This design was run with modified .lib files in place of the original ASAP7 PDK's. Gate delays, capacitances and power were changed (see the excerpt below), so these are not the results of the original ASAP7. The PDK's .lef, .gds and wire RC files are unchanged.

`src/rtl/mips_data_mem_arbiter_if.sv`:
```
// mips_data_mem_arbiter_if
//   Bundles the three buses around the data-memory arbiter:
//     cpu_*  : CPU data-side requester (address, write, read, writedata in;
//              readdata, waitrequest out of the arbiter)
//     dbg_*  : debug/loader requester, same shape as cpu_*
//     mem_*  : single data-memory port (address, strobes, writedata out of
//              the arbiter; readdata back into it, valid the cycle after
//              mem_read)
//     busy   : arbiter is waiting on a read return
//   Modports:
//     master : the environment side (requesters + memory)
//     slave  : the arbiter itself
interface mips_data_mem_arbiter_if #(
  parameter int ADDR_W = 32,
  parameter int DATA_W = 32
);
  logic [ADDR_W-1:0] cpu_address;
  logic              cpu_write;
  logic              cpu_read;
  logic [DATA_W-1:0] cpu_writedata;
  logic [DATA_W-1:0] cpu_readdata;
  logic              cpu_waitrequest;

  logic [ADDR_W-1:0] dbg_address;
  logic              dbg_write;
  logic              dbg_read;
  logic [DATA_W-1:0] dbg_writedata;
  logic [DATA_W-1:0] dbg_readdata;
  logic              dbg_waitrequest;

  logic [ADDR_W-1:0] mem_address;
  logic              mem_write;
  logic              mem_read;
  logic [DATA_W-1:0] mem_writedata;
  logic [DATA_W-1:0] mem_readdata;

  logic              busy;

  modport master (
    output cpu_address, cpu_write, cpu_read, cpu_writedata,
    input  cpu_readdata, cpu_waitrequest,
    output dbg_address, dbg_write, dbg_read, dbg_writedata,
    input  dbg_readdata, dbg_waitrequest,
    input  mem_address, mem_write, mem_read, mem_writedata,
    output mem_readdata,
    input  busy
  );

  modport slave (
    input  cpu_address, cpu_write, cpu_read, cpu_writedata,
    output cpu_readdata, cpu_waitrequest,
    input  dbg_address, dbg_write, dbg_read, dbg_writedata,
    output dbg_readdata, dbg_waitrequest,
    output mem_address, mem_write, mem_read, mem_writedata,
    input  mem_readdata,
    output busy
  );
endinterface

```
`src/rtl/mips_data_mem_arbiter.sv`:
```
// mips_data_mem_arbiter
//   Shares one data-memory port between the CPU data interface and a
//   debug/loader port. Writes are granted and committed in a single cycle;
//   reads take a grant cycle plus a READ_WAIT cycle in which the memory's
//   registered read data is steered back to the owning port. A losing or
//   stalled requester sees waitrequest = 1 and must hold its request.
//
//   Ports:
//     clk        : rising-edge clock
//     reset      : synchronous, active-high
//     clk_enable : 0 freezes state and suppresses memory strobes
//     bus        : mips_data_mem_arbiter_if.slave (cpu_*, dbg_*, mem_*, busy)
//
//   Build option:
//     MEM_ARB_ROUND_ROBIN_EN defined   -> contention goes to the port that
//                                         did not win the previous grant
//     MEM_ARB_ROUND_ROBIN_EN undefined -> CPU always wins contention
module mips_data_mem_arbiter #(
  parameter int ADDR_W = 32,
  parameter int DATA_W = 32
) (
  input logic                     clk,
  input logic                     reset,
  input logic                     clk_enable,
  mips_data_mem_arbiter_if.slave  bus
);

  localparam logic [0:0] IDLE      = 1'b0;
  localparam logic [0:0] READ_WAIT = 1'b1;

  logic [0:0] state;
  logic       last_grant;   // 0 = CPU, 1 = dbg
  logic       owner_dbg;    // owner of the read in flight

  logic              req_cpu;
  logic              req_dbg;
  logic              any_req;
  logic              contention_dbg;
  logic              grant_dbg;
  logic              sel_write;
  logic [ADDR_W-1:0] sel_address;
  logic [DATA_W-1:0] sel_writedata;

  assign req_cpu = bus.cpu_write | bus.cpu_read;
  assign req_dbg = bus.dbg_write | bus.dbg_read;
  assign any_req = req_cpu | req_dbg;

`ifdef MEM_ARB_ROUND_ROBIN_EN
  assign contention_dbg = ~last_grant;
`else
  // last_grant is still tracked so behaviour of the register is identical
  // in both builds; fixed priority simply never consults it.
  assign contention_dbg = 1'b0 & last_grant;
`endif

  // A lone requester always wins; contention is resolved by the build option.
  assign grant_dbg     = req_dbg & (~req_cpu | contention_dbg);
  assign sel_write     = grant_dbg ? bus.dbg_write     : bus.cpu_write;
  assign sel_address   = grant_dbg ? bus.dbg_address   : bus.cpu_address;
  assign sel_writedata = grant_dbg ? bus.dbg_writedata : bus.cpu_writedata;

  always_comb begin
    bus.mem_address     = '0;
    bus.mem_writedata   = '0;
    bus.mem_write       = 1'b0;
    bus.mem_read        = 1'b0;
    bus.cpu_readdata    = '0;
    bus.dbg_readdata    = '0;
    // Any requester not explicitly completed this cycle is stalled; a port
    // with no request sees 0.
    bus.cpu_waitrequest = req_cpu;
    bus.dbg_waitrequest = req_dbg;
    bus.busy            = 1'b0;

    if (!reset) begin
      if (state == READ_WAIT) begin
        bus.busy = 1'b1;
        // Memory output is gated by clk_enable too, so the data stays valid
        // while frozen; only the completion handshake waits for re-enable.
        if (owner_dbg) begin
          bus.dbg_readdata    = bus.mem_readdata;
          bus.dbg_waitrequest = ~clk_enable;
        end else begin
          bus.cpu_readdata    = bus.mem_readdata;
          bus.cpu_waitrequest = ~clk_enable;
        end
      end else if (any_req) begin
        bus.mem_address   = sel_address;
        bus.mem_writedata = sel_writedata;
        if (clk_enable) begin
          // Write has precedence over a simultaneous read on the same port.
          if (sel_write) begin
            bus.mem_write = 1'b1;
            if (grant_dbg) bus.dbg_waitrequest = 1'b0;
            else           bus.cpu_waitrequest = 1'b0;
          end else begin
            bus.mem_read = 1'b1;
          end
        end
      end
    end
  end

  always_ff @(posedge clk) begin
    if (reset) begin
      state      <= IDLE;
      last_grant <= 1'b1;
      owner_dbg  <= 1'b0;
    end else if (clk_enable) begin
      case (state)
        IDLE: begin
          if (any_req) begin
            last_grant <= grant_dbg;
            if (!sel_write) begin
              state     <= READ_WAIT;
              owner_dbg <= grant_dbg;
            end
          end
        end
        default: state <= IDLE;
      endcase
    end
  end

endmodule
```
`src/flat_wrapper.sv`:
```
// flat-port wrapper written by rule: the top's interface ports become plain ports
module mips_data_mem_arbiter_flat 
#(
  parameter int ADDR_W = 32,
  parameter int DATA_W = 32
)
  (clk, reset, clk_enable, bus_cpu_address, bus_cpu_write, bus_cpu_read, bus_cpu_writedata, bus_cpu_readdata, bus_cpu_waitrequest, bus_dbg_address, bus_dbg_write, bus_dbg_read, bus_dbg_writedata, bus_dbg_readdata, bus_dbg_waitrequest, bus_mem_address, bus_mem_write, bus_mem_read, bus_mem_writedata, bus_mem_readdata, bus_busy);
  mips_data_mem_arbiter_if #(.ADDR_W(ADDR_W), .DATA_W(DATA_W)) bus_i ();
  input logic clk;
  input logic reset;
  input logic clk_enable;
  input wire logic [$bits(bus_i.cpu_address)-1:0] bus_cpu_address;
  input wire logic [$bits(bus_i.cpu_write)-1:0] bus_cpu_write;
  input wire logic [$bits(bus_i.cpu_read)-1:0] bus_cpu_read;
  input wire logic [$bits(bus_i.cpu_writedata)-1:0] bus_cpu_writedata;
  output wire logic [$bits(bus_i.cpu_readdata)-1:0] bus_cpu_readdata;
  output wire logic [$bits(bus_i.cpu_waitrequest)-1:0] bus_cpu_waitrequest;
  input wire logic [$bits(bus_i.dbg_address)-1:0] bus_dbg_address;
  input wire logic [$bits(bus_i.dbg_write)-1:0] bus_dbg_write;
  input wire logic [$bits(bus_i.dbg_read)-1:0] bus_dbg_read;
  input wire logic [$bits(bus_i.dbg_writedata)-1:0] bus_dbg_writedata;
  output wire logic [$bits(bus_i.dbg_readdata)-1:0] bus_dbg_readdata;
  output wire logic [$bits(bus_i.dbg_waitrequest)-1:0] bus_dbg_waitrequest;
  output wire logic [$bits(bus_i.mem_address)-1:0] bus_mem_address;
  output wire logic [$bits(bus_i.mem_write)-1:0] bus_mem_write;
  output wire logic [$bits(bus_i.mem_read)-1:0] bus_mem_read;
  output wire logic [$bits(bus_i.mem_writedata)-1:0] bus_mem_writedata;
  input wire logic [$bits(bus_i.mem_readdata)-1:0] bus_mem_readdata;
  output wire logic [$bits(bus_i.busy)-1:0] bus_busy;
  assign bus_i.cpu_address = bus_cpu_address;
  assign bus_i.cpu_write = bus_cpu_write;
  assign bus_i.cpu_read = bus_cpu_read;
  assign bus_i.cpu_writedata = bus_cpu_writedata;
  assign bus_cpu_readdata = bus_i.cpu_readdata;
  assign bus_cpu_waitrequest = bus_i.cpu_waitrequest;
  assign bus_i.dbg_address = bus_dbg_address;
  assign bus_i.dbg_write = bus_dbg_write;
  assign bus_i.dbg_read = bus_dbg_read;
  assign bus_i.dbg_writedata = bus_dbg_writedata;
  assign bus_dbg_readdata = bus_i.dbg_readdata;
  assign bus_dbg_waitrequest = bus_i.dbg_waitrequest;
  assign bus_mem_address = bus_i.mem_address;
  assign bus_mem_write = bus_i.mem_write;
  assign bus_mem_read = bus_i.mem_read;
  assign bus_mem_writedata = bus_i.mem_writedata;
  assign bus_i.mem_readdata = bus_mem_readdata;
  assign bus_busy = bus_i.busy;
  mips_data_mem_arbiter #(.ADDR_W(ADDR_W), .DATA_W(DATA_W)) u_core (.clk(clk), .reset(reset), .clk_enable(clk_enable), .bus(bus_i));
endmodule
```
`config.mk`:
```
export PLATFORM = asap7
export DESIGN_NAME = mips_data_mem_arbiter_flat
export DESIGN_NICKNAME = d
export VERILOG_FILES = /design/src/rtl/mips_data_mem_arbiter_if.sv /design/src/rtl/mips_data_mem_arbiter.sv /design/src/flat_wrapper.sv
export SDC_FILE = /design/constraint.sdc
export NUM_CORES = 1
export LEC_CHECK = 0
export BUFFER_PORTS_ARGS = -buffer_cell BUFx2_ASAP7_75t_R
export CAP_MARGIN = 20
export CORE_MARGIN = 1
export CORE_UTILIZATION = 44
export CORNER = WC
export CTS_BUF_LIST = BUFx4_ASAP7_75t_R
export DETAILED_ROUTE_END_ITERATION = 8
export PLACE_DENSITY_LB_ADDON = 0.1
export SYNTH_ARGS = -nofsm -noshare
export SYNTH_HDL_FRONTEND = slang
export SYNTH_SLANG_ARGS = --single-unit
export WC_NLDM_LIB_FILES = /design/modified/asap7sc7p5t_AO_RVT_SS_nldm_211120.lib /design/modified/asap7sc7p5t_INVBUF_RVT_SS_nldm_220122.lib /design/modified/asap7sc7p5t_OA_RVT_SS_nldm_211120.lib /design/modified/asap7sc7p5t_SIMPLE_RVT_SS_nldm_211120.lib /design/modified/asap7sc7p5t_SEQ_RVT_SS_nldm_220123.lib
```
`constraint.sdc`:
```
# times in ps, capacitances in fF
create_clock -name clk -period 550 [get_ports clk]
set_clock_uncertainty 20 [all_clocks]
set_input_delay 110 -clock clk [delete_from_list [all_inputs] [get_ports clk]]
set_output_delay 110 -clock clk [all_outputs]
set_load 2 [all_outputs]
```
`asap7_excerpts/config.mk`:
```
# Excerpt of asap7/config.mk
# The design's config.mk overrides what is set with ?=.
export DONT_USE_CELLS          = *x1p*_ASAP7* *xp*_ASAP7*
export DONT_USE_CELLS          += SDF* ICG*
export IO_PLACER_H             ?= M4
export IO_PLACER_V             ?= M5
export PLACE_DENSITY ?= 0.60
export MIN_ROUTING_LAYER       ?= M2
export MIN_CLK_ROUTING_LAYER   ?= M4
export MAX_ROUTING_LAYER       ?= M7
```
`asap7_excerpts/tech.lef`:
```
# Excerpt of asap7/lef/asap7_tech_1x_201209.lef
LAYER M1
  TYPE ROUTING ;
  DIRECTION VERTICAL ;
  PITCH 0.036 ;
  WIDTH 0.018 ;
END M1
LAYER M2
  TYPE ROUTING ;
  DIRECTION HORIZONTAL ;
  WIDTH 0.018 ;
  PITCH 0.045 0.036 ;
END M2
LAYER M3
  TYPE ROUTING ;
  DIRECTION VERTICAL ;
  PITCH 0.036 ;
  WIDTH 0.018 ;
END M3
LAYER M4
  TYPE ROUTING ;
  DIRECTION HORIZONTAL ;
  PITCH 0.048 ;
  WIDTH 0.024 ;
END M4
LAYER M5
  TYPE ROUTING ;
  DIRECTION VERTICAL ;
  PITCH 0.048 ;
  WIDTH 0.024 ;
END M5
LAYER M6
  TYPE ROUTING ;
  DIRECTION HORIZONTAL ;
  PITCH 0.064 ;
  WIDTH 0.032 ;
END M6
LAYER M7
  TYPE ROUTING ;
  DIRECTION VERTICAL ;
  PITCH 0.064 ;
  WIDTH 0.032 ;
  TYPE ROUTING ;
  DIRECTION VERTICAL ;
END M7
# Excerpt of asap7/lef/asap7sc7p5t_28_R_1x_220121a.lef
SITE asap7sc7p5t
  CLASS CORE ;
  SIZE 0.054 BY 0.270 ;
END asap7sc7p5t
```
`asap7_excerpts/setRC.tcl`:
```
# Excerpt of asap7/setRC.tcl
# kohm/um and fF/um, for estimates until the routed wires are extracted.
set_layer_rc -layer M2 -resistance 4.62311E-02 -capacitance 1.84542E-01
set_layer_rc -layer M3 -resistance 3.63251E-02 -capacitance 1.53955E-01
set_layer_rc -layer M4 -resistance 2.03083E-02 -capacitance 1.89434E-01
set_layer_rc -layer M5 -resistance 1.93005E-02 -capacitance 1.71593E-01
set_layer_rc -layer M6 -resistance 1.18619E-02 -capacitance 1.76146E-01
set_layer_rc -layer M7 -resistance 1.25311E-02 -capacitance 1.47030E-01
set_wire_rc -signal -resistance 3.23151E-02 -capacitance 1.73323E-01
set_wire_rc -clock -resistance 5.13971E-02 -capacitance 1.44549E-01
```
`asap7_excerpts/modified/cells.lib`:
```
/* Modified .lib (not the original ASAP7 values) */
/* An excerpt, not the whole library; the values are the modified ones that the flow read. It holds,
   for a selection of cell families, the type with the most instances after synthesis of the first
   run. It also covers part of the worst setup path after synthesis of the first run. Some of that
   path's arcs have their delay table, with only the index points near the path's slews and loads.
   Where several tables fit an arc's edges, the slowest sets its delay; tables that set no delay on
   this path are left out. The other tables are samples, cut to their first index points. All files
   have the units and conditions of the first. Other cells, attributes and tables are omitted. */
/* /design/modified/asap7sc7p5t_AO_RVT_SS_nldm_211120.lib (modified) */
library (asap7sc7p5t_AO_RVT_SS_nldm_211120) {
  delay_model : table_lookup;
  capacitive_load_unit (1,ff);
  leakage_power_unit : "1pW";
  time_unit : "1ps";
  voltage_unit : "1V";
  nom_voltage : 0.63;
  lu_table_template (delay_template_7x7_x1) {
    variable_1 : input_net_transition;
    variable_2 : total_output_net_capacitance;
  }
  cell (AOI21x1_ASAP7_75t_R) {
    area : 0.11664;
    leakage_power () {
      value : 1700.24;
    }
    pin (Y) {
      direction : output;
      function : "(!A1 * !B) + (!A2 * !B)";
      timing () {
        related_pin : "A1";
        timing_sense : negative_unate;
        timing_type : combinational;
        cell_rise (delay_template_7x7_x1) {
          index_1 ("5, 10, 20");
          index_2 ("0.36, 0.72, 1.44");
          values ( \
            "13.249, 15.953, 21.1594", \
            "14.5567, 17.2805, 22.5622", \
            "17.0317, 19.8884, 25.198" \
          );
        }
      }
    }
    pin (A1) {
      direction : input;
      capacitance : 0.772088;
      rise_capacitance : 0.765607;
      fall_capacitance : 0.772088;
    }
    pin (A2) {
      direction : input;
      capacitance : 0.664014;
      rise_capacitance : 0.664014;
      fall_capacitance : 0.662327;
    }
    pin (B) {
      direction : input;
      capacitance : 0.799762;
      rise_capacitance : 0.799762;
      fall_capacitance : 0.79818;
    }
  }
}
/* /design/modified/asap7sc7p5t_INVBUF_RVT_SS_nldm_220122.lib (modified) */
library (asap7sc7p5t_INVBUF_RVT_SS_nldm_211120) {
  lu_table_template (delay_template_7x7_x1) {
    variable_1 : input_net_transition;
    variable_2 : total_output_net_capacitance;
  }
  power_lut_template (power_template_7x7_x1) {
    variable_1 : input_transition_time;
    variable_2 : total_output_net_capacitance;
  }
  cell (BUFx12f_ASAP7_75t_R) {
    area : 0.26244;
    pin (Y) {
      direction : output;
      function : "A";
      timing () {
        related_pin : "A";
        timing_sense : positive_unate;
        timing_type : combinational;
        cell_fall (delay_template_7x7_x1) {
          index_1 ("10, 20");
          index_2 ("5.76, 11.52, 23.04");
          values ( \
            "23.9687, 27.2309, 32.7461", \
            "27.3157, 30.5877, 36.0431" \
          );
        }
      }
    }
    pin (A) {
      direction : input;
      capacitance : 1.89294;
      rise_capacitance : 1.89294;
      fall_capacitance : 1.89209;
    }
  }
  cell (BUFx6f_ASAP7_75t_R) {
    area : 0.1458;
    leakage_power () {
      value : 7920.79;
    }
    pin (Y) {
      direction : output;
      function : "A";
      internal_power () {
        related_pin : "A";
        rise_power (power_template_7x7_x1) {
          index_1 ("5, 10, 20");
          index_2 ("2.88, 5.76, 11.52");
          values ( \
            "0.672726, 0.701357, 0.728121", \
            "0.664848, 0.692899, 0.720007", \
            "0.645573, 0.668793, 0.683237" \
          );
        }
      }
    }
    pin (A) {
      direction : input;
      capacitance : 0.973739;
      rise_capacitance : 0.973739;
      fall_capacitance : 0.972677;
    }
  }
  cell (INVx1_ASAP7_75t_R) {
    area : 0.04374;
    leakage_power () {
      value : 622.299;
    }
    pin (Y) {
      direction : output;
      function : "!A";
      timing () {
        related_pin : "A";
        timing_sense : negative_unate;
        timing_type : combinational;
        cell_rise (delay_template_7x7_x1) {
          index_1 ("5, 10, 20");
          index_2 ("0.72, 1.44, 2.88");
          values ( \
            "13.3143, 19.5952, 31.9975", \
            "15.6854, 22.0096, 34.4261", \
            "20.3814, 26.8386, 39.2829" \
          );
        }
      }
    }
    pin (A) {
      direction : input;
      capacitance : 0.625067;
      rise_capacitance : 0.625067;
      fall_capacitance : 0.624361;
    }
  }
}
/* /design/modified/asap7sc7p5t_OA_RVT_SS_nldm_211120.lib (modified) */
library (asap7sc7p5t_OA_RVT_SS_nldm_211120) {
  lu_table_template (delay_template_7x7_x1) {
    variable_1 : input_net_transition;
    variable_2 : total_output_net_capacitance;
  }
  power_lut_template (power_template_7x7_x1) {
    variable_1 : input_transition_time;
    variable_2 : total_output_net_capacitance;
  }
  cell (OA21x2_ASAP7_75t_R) {
    area : 0.10206;
    leakage_power () {
      value : 1971.59;
    }
    pin (Y) {
      direction : output;
      function : "(A1 * B) + (A2 * B)";
      timing () {
        related_pin : "B";
        timing_sense : positive_unate;
        timing_type : combinational;
        when : "(A1 * !A2)";
        cell_fall (delay_template_7x7_x1) {
          index_1 ("10, 20");
          index_2 ("1.44, 2.88, 5.76");
          values ( \
            "22.1137, 25.8375, 32.2545", \
            "25.2157, 28.9433, 35.3691" \
          );
        }
      }
      internal_power () {
        related_pin : "B";
        when : "(!A1 * A2)";
        rise_power (power_template_7x7_x1) {
          index_1 ("5, 10");
          index_2 ("1.44, 2.88, 5.76");
          values ( \
            "0.165185, 0.172441, 0.179202", \
            "0.162874, 0.169874, 0.176752" \
          );
        }
      }
    }
    pin (A1) {
      direction : input;
      capacitance : 0.410404;
      rise_capacitance : 0.406665;
      fall_capacitance : 0.410404;
    }
    pin (A2) {
      direction : input;
      capacitance : 0.434339;
      rise_capacitance : 0.434339;
      fall_capacitance : 0.433716;
    }
    pin (B) {
      direction : input;
      capacitance : 0.425286;
      rise_capacitance : 0.425286;
      fall_capacitance : 0.420438;
    }
  }
}
/* /design/modified/asap7sc7p5t_SIMPLE_RVT_SS_nldm_211120.lib (modified) */
library (asap7sc7p5t_SIMPLE_RVT_SS_nldm_211120) {
  lu_table_template (delay_template_7x7_x1) {
    variable_1 : input_net_transition;
    variable_2 : total_output_net_capacitance;
  }
  power_lut_template (power_template_7x7_x1) {
    variable_1 : input_transition_time;
    variable_2 : total_output_net_capacitance;
  }
  cell (AND2x2_ASAP7_75t_R) {
    area : 0.08748;
    leakage_power () {
      value : 2732.74;
    }
    pin (Y) {
      direction : output;
      function : "(A * B)";
      internal_power () {
        related_pin : "B";
        rise_power (power_template_7x7_x1) {
          index_1 ("5, 10, 20");
          index_2 ("1.44, 2.88, 5.76");
          values ( \
            "0.143013, 0.149245, 0.154779", \
            "0.141264, 0.147083, 0.152769", \
            "0.137607, 0.142996, 0.148364" \
          );
        }
      }
    }
    pin (A) {
      direction : input;
      capacitance : 0.366947;
      rise_capacitance : 0.366947;
      fall_capacitance : 0.358466;
    }
    pin (B) {
      direction : input;
      capacitance : 0.402118;
      rise_capacitance : 0.401708;
      fall_capacitance : 0.402118;
    }
  }
  cell (AND3x2_ASAP7_75t_R) {
    area : 0.10206;
    pin (Y) {
      direction : output;
      function : "(A * B * C)";
      timing () {
        related_pin : "C";
        timing_sense : positive_unate;
        timing_type : combinational;
        cell_fall (delay_template_7x7_x1) {
          index_1 ("10, 20");
          index_2 ("1.44, 2.88");
          values ( \
            "24.5811, 28.527", \
            "27.8719, 31.8175" \
          );
        }
      }
    }
    pin (A) {
      direction : input;
      capacitance : 0.449416;
      rise_capacitance : 0.449275;
      fall_capacitance : 0.449416;
    }
    pin (B) {
      direction : input;
      capacitance : 0.417775;
      rise_capacitance : 0.417775;
      fall_capacitance : 0.40997;
    }
    pin (C) {
      direction : input;
      capacitance : 0.444622;
      rise_capacitance : 0.444622;
      fall_capacitance : 0.435941;
    }
  }
  cell (NAND2x1_ASAP7_75t_R) {
    area : 0.08748;
    leakage_power () {
      value : 958.706;
    }
    pin (Y) {
      direction : output;
      function : "(!A) + (!B)";
      timing () {
        related_pin : "A";
        timing_sense : negative_unate;
        timing_type : combinational;
        cell_rise (delay_template_7x7_x1) {
          index_1 ("5, 10, 20");
          index_2 ("0.72, 1.44, 2.88");
          values ( \
            "16.9077, 22.269, 32.7655", \
            "18.7649, 24.1722, 34.7123", \
            "22.7609, 28.1353, 38.6757" \
          );
        }
      }
    }
    pin (A) {
      direction : input;
      capacitance : 0.758417;
      rise_capacitance : 0.758417;
      fall_capacitance : 0.731784;
    }
    pin (B) {
      direction : input;
      capacitance : 0.758044;
      rise_capacitance : 0.757969;
      fall_capacitance : 0.758044;
    }
  }
  cell (NOR2x1_ASAP7_75t_R) {
    area : 0.08748;
    leakage_power () {
      value : 2055.85;
    }
    pin (Y) {
      direction : output;
      function : "(!A * !B)";
      timing () {
        related_pin : "A";
        timing_sense : negative_unate;
        timing_type : combinational;
        cell_rise (delay_template_7x7_x1) {
          index_1 ("5, 10, 20");
          index_2 ("0.72, 1.44, 2.88");
          values ( \
            "16.4547, 21.9419, 32.7963", \
            "18.3806, 23.9085, 34.8075", \
            "21.7146, 27.2837, 38.2491" \
          );
        }
      }
    }
    pin (A) {
      direction : input;
      capacitance : 0.864989;
      rise_capacitance : 0.840045;
      fall_capacitance : 0.864989;
    }
    pin (B) {
      direction : input;
      capacitance : 0.879202;
      rise_capacitance : 0.879202;
      fall_capacitance : 0.877617;
    }
  }
  cell (OR2x2_ASAP7_75t_R) {
    area : 0.08748;
    leakage_power () {
      value : 1443.64;
    }
    pin (Y) {
      direction : output;
      function : "(A) + (B)";
      timing () {
        related_pin : "A";
        timing_sense : positive_unate;
        timing_type : combinational;
        cell_fall (delay_template_7x7_x1) {
          index_1 ("5, 10");
          index_2 ("1.44, 2.88, 5.76");
          values ( \
            "36.1916, 41.5076, 50.3057", \
            "37.599, 42.943, 51.7364" \
          );
        }
      }
    }
    pin (A) {
      direction : input;
      capacitance : 0.373697;
      rise_capacitance : 0.367068;
      fall_capacitance : 0.373697;
    }
    pin (B) {
      direction : input;
      capacitance : 0.384589;
      rise_capacitance : 0.384589;
      fall_capacitance : 0.383794;
    }
  }
  cell (OR3x1_ASAP7_75t_R) {
    area : 0.08748;
    pin (Y) {
      direction : output;
      function : "(A) + (B) + (C)";
      timing () {
        related_pin : "C";
        timing_sense : positive_unate;
        timing_type : combinational;
        cell_fall (delay_template_7x7_x1) {
          index_1 ("10, 20, 40");
          index_2 ("0.72, 1.44");
          values ( \
            "45.1689, 50.809", \
            "47.2156, 52.847", \
            "50.9607, 56.5854" \
          );
        }
      }
    }
    pin (A) {
      direction : input;
      capacitance : 0.433851;
      rise_capacitance : 0.433851;
      fall_capacitance : 0.433267;
    }
    pin (B) {
      direction : input;
      capacitance : 0.403613;
      rise_capacitance : 0.398404;
      fall_capacitance : 0.403613;
    }
    pin (C) {
      direction : input;
      capacitance : 0.404025;
      rise_capacitance : 0.396967;
      fall_capacitance : 0.404025;
    }
  }
}
/* /design/modified/asap7sc7p5t_SEQ_RVT_SS_nldm_220123.lib (modified) */
library (asap7sc7p5t_SEQ_RVT_SS_nldm_220123) {
  lu_table_template (delay_template_7x7) {
    variable_1 : input_net_transition;
    variable_2 : total_output_net_capacitance;
  }
  cell (DFFHQNx1_ASAP7_75t_R) {
    area : 0.2916;
    leakage_power () {
      value : 2927.86;
    }
    pin (QN) {
      direction : output;
      function : "IQN";
      timing () {
        related_pin : "CLK";
        timing_sense : non_unate;
        timing_type : rising_edge;
        cell_rise (delay_template_7x7) {
          index_1 ("5, 10, 20");
          index_2 ("0.72, 1.44");
          values ( \
            "55.8037, 61.9931", \
            "57.2674, 63.4526", \
            "60.2484, 66.4296" \
          );
        }
      }
    }
    pin (CLK) {
      direction : input;
      capacitance : 0.375176;
      rise_capacitance : 0.375116;
      fall_capacitance : 0.375176;
    }
    pin (D) {
      direction : input;
      capacitance : 0.44077;
      rise_capacitance : 0.44077;
      fall_capacitance : 0.435672;
    }
    ff (IQN,IQNN) {
      clocked_on : "CLK";
      next_state : "!D";
    }
  }
}
```
Results with the modified .lib:
After elaboration in Yosys (flattened, before gate mapping)
Index checks and enable logic that the tools add are counted.

storage, ports and cells
  output and inout bits = 133
  bits in registers = 2
  logic and storage cells = 54

cells by class
  bitwise operators = 8
  multiplexer cells = 43
  reduce and logical (&&, ||, !) cells = 1

operators by type and width
  kind                 number
  32-bit 2-to-1 mux    14
  1-bit 2-to-1 mux     29
  1-bit inverter       4
  4-bit AND reduction  1
  1-bit OR             3
  1-bit bitwise AND    1

Longest topological paths before layout
Gate-level depths: netlist of the first run.

  depth after elaboration = 9
  mapped depth = 7

Worst setup path before layout of the first run
Ideal clock, no wire load.

  path kind = input to output
  start point = in bus_cpu_write
  end point = out bus_mem_address[10]
  path buffers = 3
  arrival = 315.3 ps
  path slack = 104.7 ps
  stages = 7
  cells stage by stage = OR2x2 > OR3x1 > AND3x2 > BUFx12f > BUFx12f > OA21x2 > BUFx6f

on the way
  cells in the longest elaborated chain, start to end = 7
  elaborated cells on any way between the ends = 8

RTL lines
  item                   RTL line                     RTL
  start: declaration     flat_wrapper.sv:13           input wire logic [$bits(bus_i.cpu_write)-1:0] bus_cpu_write;
  1-bit OR (*)           mips_data_mem_arbiter.sv:44  assign req_cpu = bus.cpu_write | bus.cpu_read;
  1-bit inverter         mips_data_mem_arbiter.sv:57  assign grant_dbg = req_dbg & (~req_cpu | contention_dbg);
  1-bit bitwise AND      mips_data_mem_arbiter.sv:57
  32-bit 2-to-1 mux      mips_data_mem_arbiter.sv:59  assign sel_address = grant_dbg ? bus.dbg_address : bus.cpu_address;
  32-bit 2-to-1 mux (*)  mips_data_mem_arbiter.sv:87  end else if (any_req) begin
  32-bit 2-to-1 mux (*)  mips_data_mem_arbiter.sv:76  if (state == READ_WAIT) begin
  32-bit 2-to-1 mux (*)  mips_data_mem_arbiter.sv:75  if (!reset) begin
  end: declaration       flat_wrapper.sv:24           output wire logic [$bits(bus_i.mem_address)-1:0] bus_mem_address;

Every way passes the cells marked *; elsewhere a longest branch is shown, timed or not.

Worst setup path in the final report of the first run
  start point = in bus_cpu_write
  end point = out bus_mem_address[3]

The elaborated chain is that of the path after synthesis.

The excerpt's cells in the synthesized netlist of the first run
cells by type
  cell type         number  area of all instances (µm²)
  AND2x2            128     11.197
  OA21x2            64      6.532
  BUFx6f            61      8.894
  BUFx12f           7       1.837
  INVx1             5       0.219
  AOI21x1           3       0.350
  DFFHQNx1          2       0.583
  NOR2x1            2       0.175
  OR2x2             2       0.175
  AND3x2            1       0.102
  NAND2x1           1       0.087
  OR3x1             1       0.087
  other types (13)  116     10.046
  total             393     40.285

Worst setup path after synthesis of the first run, arc by arc
Ideal clock, no wire load.

launch
  path kind = input to output
  arrival at the input port = 110.0 ps

arcs
  cell type  pins  transitions  slew at the input (ps)  fanout  load (fF)  cell delay (ps)  arrival at the output (ps)
  OR2x2      A->Y  fall->fall   0.0                     3       1.09       33.5             143.5
  OR3x1      C->Y  fall->fall   16.1                    1       0.44       44.2             187.7
  AND3x2     C->Y  fall->fall   16.3                    1       1.89       27.9             215.6
  BUFx12f    A->Y  fall->fall   14.1                    9       12.61      29.1             244.7
  BUFx12f    A->Y  fall->fall   17.8                    10      4.20       25.7             270.4
  OA21x2     B->Y  fall->fall   10.7                    1       0.97       21.1             291.5
  BUFx6f     A->Y  fall->fall   12.9                    1       2.00       23.8             315.3

end of the path
  arrival = 315.3 ps
  required time = 420.0 ps
  path slack = 104.7 ps

Results with the modified .lib:
==> impl_metrics.toml, run 1 <==
[timing]
fmax_ghz = 2.01
whs_ps = 61.5
finalCriticalPeriod_ps = 498
tightest_slew_ps = 103
period_share = 0.906
setup_viol = 0
finalSetupTns_ps = 0
maxSlewViolCount = 0
grt_setup_unrepaired = "false"
max_slew_margin = 0.678
hold_viol = 0

[detailed_routing]
finalWirelength_um = 1250
num_vias = 4027
ant_nets = 0
drt_iter0_drc = 92
dr.pass1.iters = 3
avgRoutedWirePerCell_um = 1.86
drc = 0
via_per_inst = 6.00

[cts]
clk_latency_ps = 58
clk_pin_slew_ps = 13
numCtsBuffers = 3
cts_tree = "built"
root_buffer = "BUFx4"
htree_levels = 1
clock_sinks = 2
cts_buffer_depth = 2
post_cts.repair.setup_buffers = 0
cts_resized = 0
postCtsHoldBufs = 0

[yosys]
syn_area_um2 = 40.3
synth_seq_cells = 2
ys_warn_count = 1
synth_area_leaders = "AND2x2 (28%), BUFx6f (22%), OA21x2 (16%), AND3x1 (15%), BUFx2 (6.0%)"
synth_seq_area_share = 0.0145
synth_nets = 560
synthCells = 393
syn_avg_cell_area_um2 = 0.103
synth_cell_types = 25
netlist.area_leader.share = 0.278
synth_top_area_cell = "AND2x2"

[placement]
port_buffers = 299
hpwl_um = 1070
placed_area_um2 = 51.8
gp_congestion = 0.585

[worst_hold_path]
hp-class = "primary input to register"

[power]
p_per_area_nw_per_um2 = 1910
max-vdd-ir-drop_mv = 0.629
p_leak_nw = 1060
power.total_mw = 0.0996

[grt]
grtUsageTotal = 0.106
grt_pass1_wl_um = 1870
grt-ovfl-total = 0
first_global_vias = 4013
grt_max_degree = 66

[final_layout]
fin_area_um2 = 52.1
final_layout_size_suffix_gt1_frac = 0.849
mostFrequentLayoutCell = "BUFx2"
fillCellCount = 570
num_antenna_cells = 0
most-common-layout-cells = "BUFx2 (299), AND2x2 (128), AND3x1 (68)"
nNetsFinal = 770
utilization = 0.580
syn2layout_area_growth_pct = 29.3

[worst_setup_path]
worstPathArrival_ps = 368
critPathMaxFanout = 44
crit_required_ps = 420
timing_worst_setup_path_type = "primary input to output pin"
worstSetupEndpointType = "output pin"
startpoint_type = "primary input"

[die]
core_um2 = 89.8
start_util = 0.449
die_height_um = 11.6
row_count = 35
fp.dieW_um = 11.6
ioPinCount = 300
die_area_um2 = 134

[run]
drv_cap = 0

[outcome]
outcome = "completed"
==> final timing paths <==
kind / slack, ps / to / startpoint / cells after the start
setup / recovery: 52 / bus_mem_address[3] / bus_cpu_write / 7
hold / removal: 61 / u_core.state$_SDFFE_PP0P_ / reset / 2
setup reg to reg: 305 / u_core.owner_dbg$_SDFFE_PP0P_ / u_core.state$_SDFFE_PP0P_ / 3
hold reg to reg: 105 / u_core.state$_SDFFE_PP0P_ / u_core.state$_SDFFE_PP0P_ / 2
==> metal layers <==
| layer | vias to the layer above | track usage | wire [um] |
|---|---|---|---|
| M6 | 0 | 0 | 0 |
| M7 | - | 0 | 0 |
| M4 | 178 | 0.0785 | 210 |
| M5 | 0 | 0.0760 | 164 |
| M2 | 1832 | 0.194 | 387 |
| M1 | 1642 | - | - |
| M3 | 375 | 0.183 | 483 |
==> registers in the layout, indices dropped and copies added (netlist names) <==
register	count
u_core.state	1
u_core.owner_dbg	1
==> kinds of logic (layout without fill, tap and decap cells) <==
group | count (synthesis) | count (layout) | share of synthesized area
buffers and inverters | 109 | 317 | 0.340
DFF | 2 | 2 | 0.0145
and+or+nand+nor | 207 | 207 | 0.452
AOI/OAI and AO/OA | 75 | 75 | 0.193
==> Yosys cell counts, drive strengths merged <==
library cell,number
AND2,128
INV,6
OA21,64
AOI21,3
OR4,1
BUF,103
AO22,1
NOR2,3
OR2,2
OAI21,2
DFFHQN,2
OA211,1
OR3,1
NAND2,1
AO21,3
AND4,2
OA33,1
AND3,69
==> worst max-delay path, cell delays in order <==
cell and delay, ps:
BUFx2 31, OR2x2 42, OR3x1 46, AND3x2 27
BUFx6f 39, OA21x2 32, BUFx2 30
==> power breakdown <==
group	leakage [nW]	internal [mW]	total, mW	switching [mW]
clock network	6.93	0.0129	0.0148	0.00185
registers	4.83	0.00370	0.00392	0.000218
logic	1050	0.0562	0.0809	0.0236
total	1060	0.0729	0.0996	0.0257
==> cell type report <==
cell class	instances	area (um2)	share of cell area
multi-input cells	282	26.0	0.499
inverters	6	0.277	0.00532
well taps	70	2.04	0.0392
flip-flops and latches	2	0.583	0.0112
repair buffers	308	22.9	0.439
clock buffers	3	0.306	0.00588
==> per-stage QoR <==
stage | cells | setup WS, ps
after global placement | 668 | 58.6
after CTS | 671 | 54.8
after floorplan | 393 | 105
after global routing | 671 | 43.0
final | 671 | 51.8
after detailed placement | 668 | 54.8
(Power assumes the default switching activity.)
==> run 2, diff against run 1 <==
--- a/config.mk
+++ b/config.mk
@@ -8,7 +8,7 @@
 export BUFFER_PORTS_ARGS = -buffer_cell BUFx2_ASAP7_75t_R
 export CAP_MARGIN = 20
 export CORE_MARGIN = 1
-export CORE_UTILIZATION = 44
+export CORE_UTILIZATION = 25
 export CORNER = WC
 export CTS_BUF_LIST = BUFx4_ASAP7_75t_R
 export DETAILED_ROUTE_END_ITERATION = 8
Results with the modified .lib:
==> run 2 against run 1 <==
  * Flip-flop and latch count is the same
  * Cell count rose by 3.4%
  * Cell area up 1.5%
  * Sequential power about the same
  * Worst setup slack worse by 18 ps
  * Critical path type unchanged
==> impl_metrics.toml, run 2 (synthesis gave the netlist of run 1 again) <==
[outcome]
outcome = "completed"

[timing]
finalCriticalPeriod_ps = 516
grt_setup_unrepaired = "false"
finalSetupTns_ps = 0
maxSlewViolCount = 0
max_slew_margin = 0.644
fmax_ghz = 1.94
setup_viol = 0
hold_viol = 0
period_share = 0.938
tightest_slew_ps = 114

[grt]
first_global_vias = 3965
grt_pass1_wl_um = 1930
grtUsageTotal = 0.0690
grt_max_degree = 66
grt-ovfl-total = 0

[worst_setup_path]
worstPathArrival_ps = 386
critPathMostFrequentCell = "BUFx2"
r2r_cells = 3
cp_cell_sequence = "BUFx2 -> OR2x2 -> OR3x1 -> AND3x2 -> BUFx3 -> OA21x2 -> BUFx2"
timing_worst_setup_path_type = "primary input to output pin"
crit_slowest_cell = "BUFx3"
r2r-end = "u_core.owner_dbg$_SDFFE_PP0P_"
startpoint_type = "primary input"
rrSetupSlack_ps = 303
crit_family = "simple AND/OR/NAND/NOR gates"
slowest_delay_ps = 51
critPathBufInv = 3
critPathMaxFanout = 19
crit_required_ps = 420
worstSetupEndpointType = "output pin"
crit-reg2reg-launch = "u_core.state$_SDFFE_PP0P_"

[cts]
clock_sinks = 2
clk_pin_slew_ps = 12
post_cts.repair.setup_buffers = 0
cts_tree = "built"
cts_resized = 0
clk_latency_ps = 57
htree_levels = 1
postCtsHoldBufs = 0
cts_buffer_depth = 2
numCtsBuffers = 3
root_buffer = "BUFx4"

[power]
p_per_area_nw_per_um2 = 1890
p_comb_frac = 0.816
switching_share = 0.256
p_leak_nw = 1060
clkPwrFrac = 0.145
max-vdd-ir-drop_mv = 0.500
p_int_mw = 0.0732
switchingPower_mw = 0.0256
seqPwrFrac = 0.039

[final_layout]
most-common-layout-cells = "BUFx2 (299), AND2x2 (128), AND3x1 (68)"
reg_top3 = "u_core.owner_dbg (1), u_core.state (1)"
syn2layout_area_growth_pct = 31.2
mostFrequentLayoutCell = "BUFx2"
nNetsFinal = 771
final_layout_size_suffix_gt1_frac = 0.849
num_antenna_cells = 0
fin_area_um2 = 52.9

[die]
start_util = 0.257
ioPinCount = 300
die_area_um2 = 216
fp.dieW_um = 14.7
die_height_um = 14.7
row_count = 46
core_um2 = 157

[worst_hold_path]
hold_depth = 2
hp-class = "primary input to register"
hold_path_end = "u_core.state$_SDFFE_PP0P_"
min_from = "reset"

[detailed_routing]
finalWirelength_um = 1320
drc = 0
via_per_inst = 5.81
ant_nets = 0
drt_iter0_drc = 79
dr.pass1.iters = 4
num_vias = 4034
avgRoutedWirePerCell_um = 1.90

[placement]
gp_congestion = 0.590
hpwl_um = 1120
placed_area_um2 = 52.6
port_buffers = 299

[run]
drv_cap = 0
==> run 2: cell count changes in the layout (fill, tap and decap cells not counted), sizes merged <==
cell,change
BUF,+1
==> run 2: layer usage <==
layer	wire length (um)	track usage
M2	431	0.129
M3	493	0.117
M4	246	0.0560
M5	148	0.0419
M6	0	0
M7	0	0
==> run 2: through the flow <==
stage	utilization	std cells	hold slack, ps	power [mW]	setup WS, ps
finish	0.337	694	63.4	0.0999	33.8
global route	0.337	694	65.9	0.104	21.2
CTS	0.337	694	64.4	0.101	31.0
detailed placement	0.335	691	110	0.0862	31.4
global placement	0.335	691	106	0.0860	34.1
floorplan	-	393	93.5	0.0819	105
==> run 2: final cells by class <==
class	instances	area [um2]
repair buffers	309	23.0
flip-flops and latches	2	0.583
multi-input cells	282	26.0
clock buffers	3	0.306
fillers	840	104
inverters	6	0.277
well taps	92	2.68
==> run 2: worst reg2reg max path: stages, from the launching register on <==
cell and delay, ps:
DFFHQNx1 93, AND3x1 51, AND4x1 40, AO21x1 26
==> run 2: worst max path at each step <==
stage / from / to / slack, ps / depth (start not counted)
6_report: bus_cpu_write / bus_mem_writedata[29] / 34 / 7
5_1_grt: bus_cpu_read / bus_mem_writedata[29] / 21 / 7
4_1_cts: bus_cpu_write / bus_mem_writedata[29] / 31 / 7
3_5_place_dp: bus_cpu_write / bus_mem_writedata[29] / 31 / 7
3_3_place_gp: bus_cpu_write / bus_mem_writedata[29] / 34 / 7
2_1_floorplan: bus_cpu_write / bus_mem_address[10] / 105 / 7
==> run 2: power by group through the flow <==
| stage | clock network (mW) | logic [mW] | registers (mW) |
|---|---|---|---|
| after CTS | 0.0146 | 0.0823 | 0.00394 |
| after global routing | 0.0149 | 0.0850 | 0.00396 |
| after detailed placement | 0 | 0.0822 | 0.00402 |
| after floorplan | 0 | 0.0781 | 0.00381 |
| after global placement | 0 | 0.0819 | 0.00401 |
| final | 0.0145 | 0.0814 | 0.00393 |
==> run 3, diff against run 2 <==
--- a/config.mk
+++ b/config.mk
@@ -13,6 +13,7 @@
 export CTS_BUF_LIST = BUFx4_ASAP7_75t_R
 export DETAILED_ROUTE_END_ITERATION = 8
 export PLACE_DENSITY_LB_ADDON = 0.1
+export REMOVE_ABC_BUFFERS = 1
 export SYNTH_ARGS = -nofsm -noshare
 export SYNTH_HDL_FRONTEND = slang
 export SYNTH_SLANG_ARGS = --single-unit
Results with the modified .lib:
==> run 3 against run 2 <==
  * Critical path depth did not move
  * Count of clock-buffer cells in the layout did not move
  * First-iteration DRC count down 18%
  * Non-clock buffer count rose by 1
  * Clock power about the same
  * Cell area increased by 0.39%
  * Register-to-register slack barely moved
  * Critical path type unchanged
  * Die area did not move
  * Routed wire length grew 10%
  * Global-route usage increased by 0.70 points
  * Cell count grew 0.14%
  * Sequential power is essentially flat
==> impl_metrics.toml, run 3 (synthesis gave the netlist of run 1 again) <==
[outcome]
outcome = "completed"

[cts]
root_buffer = "BUFx4"
clk_latency_ps = 56
postCtsHoldBufs = 0
cts_tree = "built"
cts_resized = 0
clock_sinks = 2
clk_pin_slew_ps = 12
cts_buffer_depth = 2
htree_levels = 1
post_cts.repair.setup_buffers = 0
numCtsBuffers = 3

[power]
p_leak_nw = 1070
power.total_mw = 0.101
p_per_area_nw_per_um2 = 1900
max-vdd-ir-drop_mv = 0.553

[die]
core_um2 = 157
fp.dieW_um = 14.7
start_util = 0.257
die_area_um2 = 216
die_height_um = 14.7
row_count = 46
ioPinCount = 300

[final_layout]
nNetsFinal = 772
mostFrequentLayoutCell = "BUFx2"
num_antenna_cells = 0
syn2layout_area_growth_pct = 31.7
reg_top3 = "u_core.owner_dbg (1), u_core.state (1)"
utilization = 0.338
final_layout_size_suffix_gt1_frac = 0.849
most-common-layout-cells = "BUFx2 (299), AND2x2 (128), AND3x1 (68)"

[placement]
gp_congestion = 0.598
port_buffers = 299
hpwl_um = 1270

[worst_setup_path]
startpoint_type = "primary input"
worstPathArrival_ps = 384
crit_family = "simple AND/OR/NAND/NOR gates"
cp_cell_sequence = "BUFx2 -> OR2x2 -> OR3x1 -> AND3x2 -> BUFx6f -> OA21x2 -> BUFx2"
critPathMaxFanout = 23
slowest_delay_ps = 47
worstSetupEndpointType = "output pin"
crit_slowest_cell = "BUFx6f"
path_depth = 7
critPathMostFrequentCell = "BUFx2"
crit_required_ps = 420
r2r_cells = 3
critPathBufInv = 3
timing_worst_setup_path_type = "primary input to output pin"

[timing]
finalCriticalPeriod_ps = 514
hold_viol = 0
max_slew_margin = 0.700
grt_setup_unrepaired = "false"
setup_viol = 0
maxSlewViolCount = 0
fmax_ghz = 1.95
period_share = 0.934
tightest_slew_ps = 95.9

[worst_hold_path]
hp-class = "primary input to register"
hold_depth = 2

[detailed_routing]
avgRoutedWirePerCell_um = 2.09
ant_nets = 0
finalWirelength_um = 1460
drt_iter0_drc = 65
dr.pass1.iters = 2
via_per_inst = 5.81
drc = 0
num_vias = 4037

[grt]
grt_pass1_wl_um = 2090
grt-ovfl-total = 0
grtUsageTotal = 0.0760
first_global_vias = 4055
grt_max_degree = 36

[run]
drv_cap = 0
## run 3: cell count changes in the layout (fill, tap and decap cells not counted)
| cell | change |
|---|---|
| BUFx3 | -1 |
| BUFx6f | +2 |
## run 3: area by class of cell
| cell class | count | area (um2) |
|---|---|---|
| sequential | 2 | 0.583 |
| multi-input combinational | 282 | 26.0 |
| tap | 92 | 2.68 |
| inverter | 6 | 0.277 |
| fill | 884 | 104 |
| timing repair buffer | 310 | 23.2 |
| clock buffer | 3 | 0.306 |
## run 3: worst paths after layout
path                                 start                             to  slack (ps)
min                                  reset      u_core.state$_SDFFE_PP0P_          62
max                          bus_cpu_write            bus_mem_address[21]          36
min reg2reg  u_core.owner_dbg$_SDFFE_PP0P_  u_core.owner_dbg$_SDFFE_PP0P_          99
max reg2reg      u_core.state$_SDFFE_PP0P_  u_core.owner_dbg$_SDFFE_PP0P_         304
## run 3: metal layers
layer / track usage / wire [um]
M2: 0.142 / 461
M5: 0.0605 / 234
M6: 0 / 0
M3: 0.142 / 599
M7: 0 / 0
M4: 0.0318 / 161
## run 3: metrics by stage
| stage | cells | TNS [ps] | hold slack (ps) | cell area (um2) | worst slack [ps] |
|---|---|---|---|---|---|
| 6_report | 695 | 0 | 62.2 | 53.1 | 36.2 |
| 5_1_grt | 695 | 0 | 65.0 | 53.1 | 26.4 |
| 4_1_cts | 695 | 0 | 61.9 | 53.1 | 36.0 |
| 3_5_place_dp | 692 | 0 | 101 | 52.8 | 36.0 |
| 3_3_place_gp | 692 | 0 | 101 | 52.8 | 42.5 |
| 2_1_floorplan | 290 | -59.7 | 84.4 | 26.9 | -30.5 |
## run 3: report_power, final
group	switching, mW	total [mW]	internal, mW
clock	0.00149	0.0144	0.0129
combinational	0.0245	0.0827	0.0571
sequential	0.000256	0.00396	0.00370
total	0.0263	0.101	0.0737
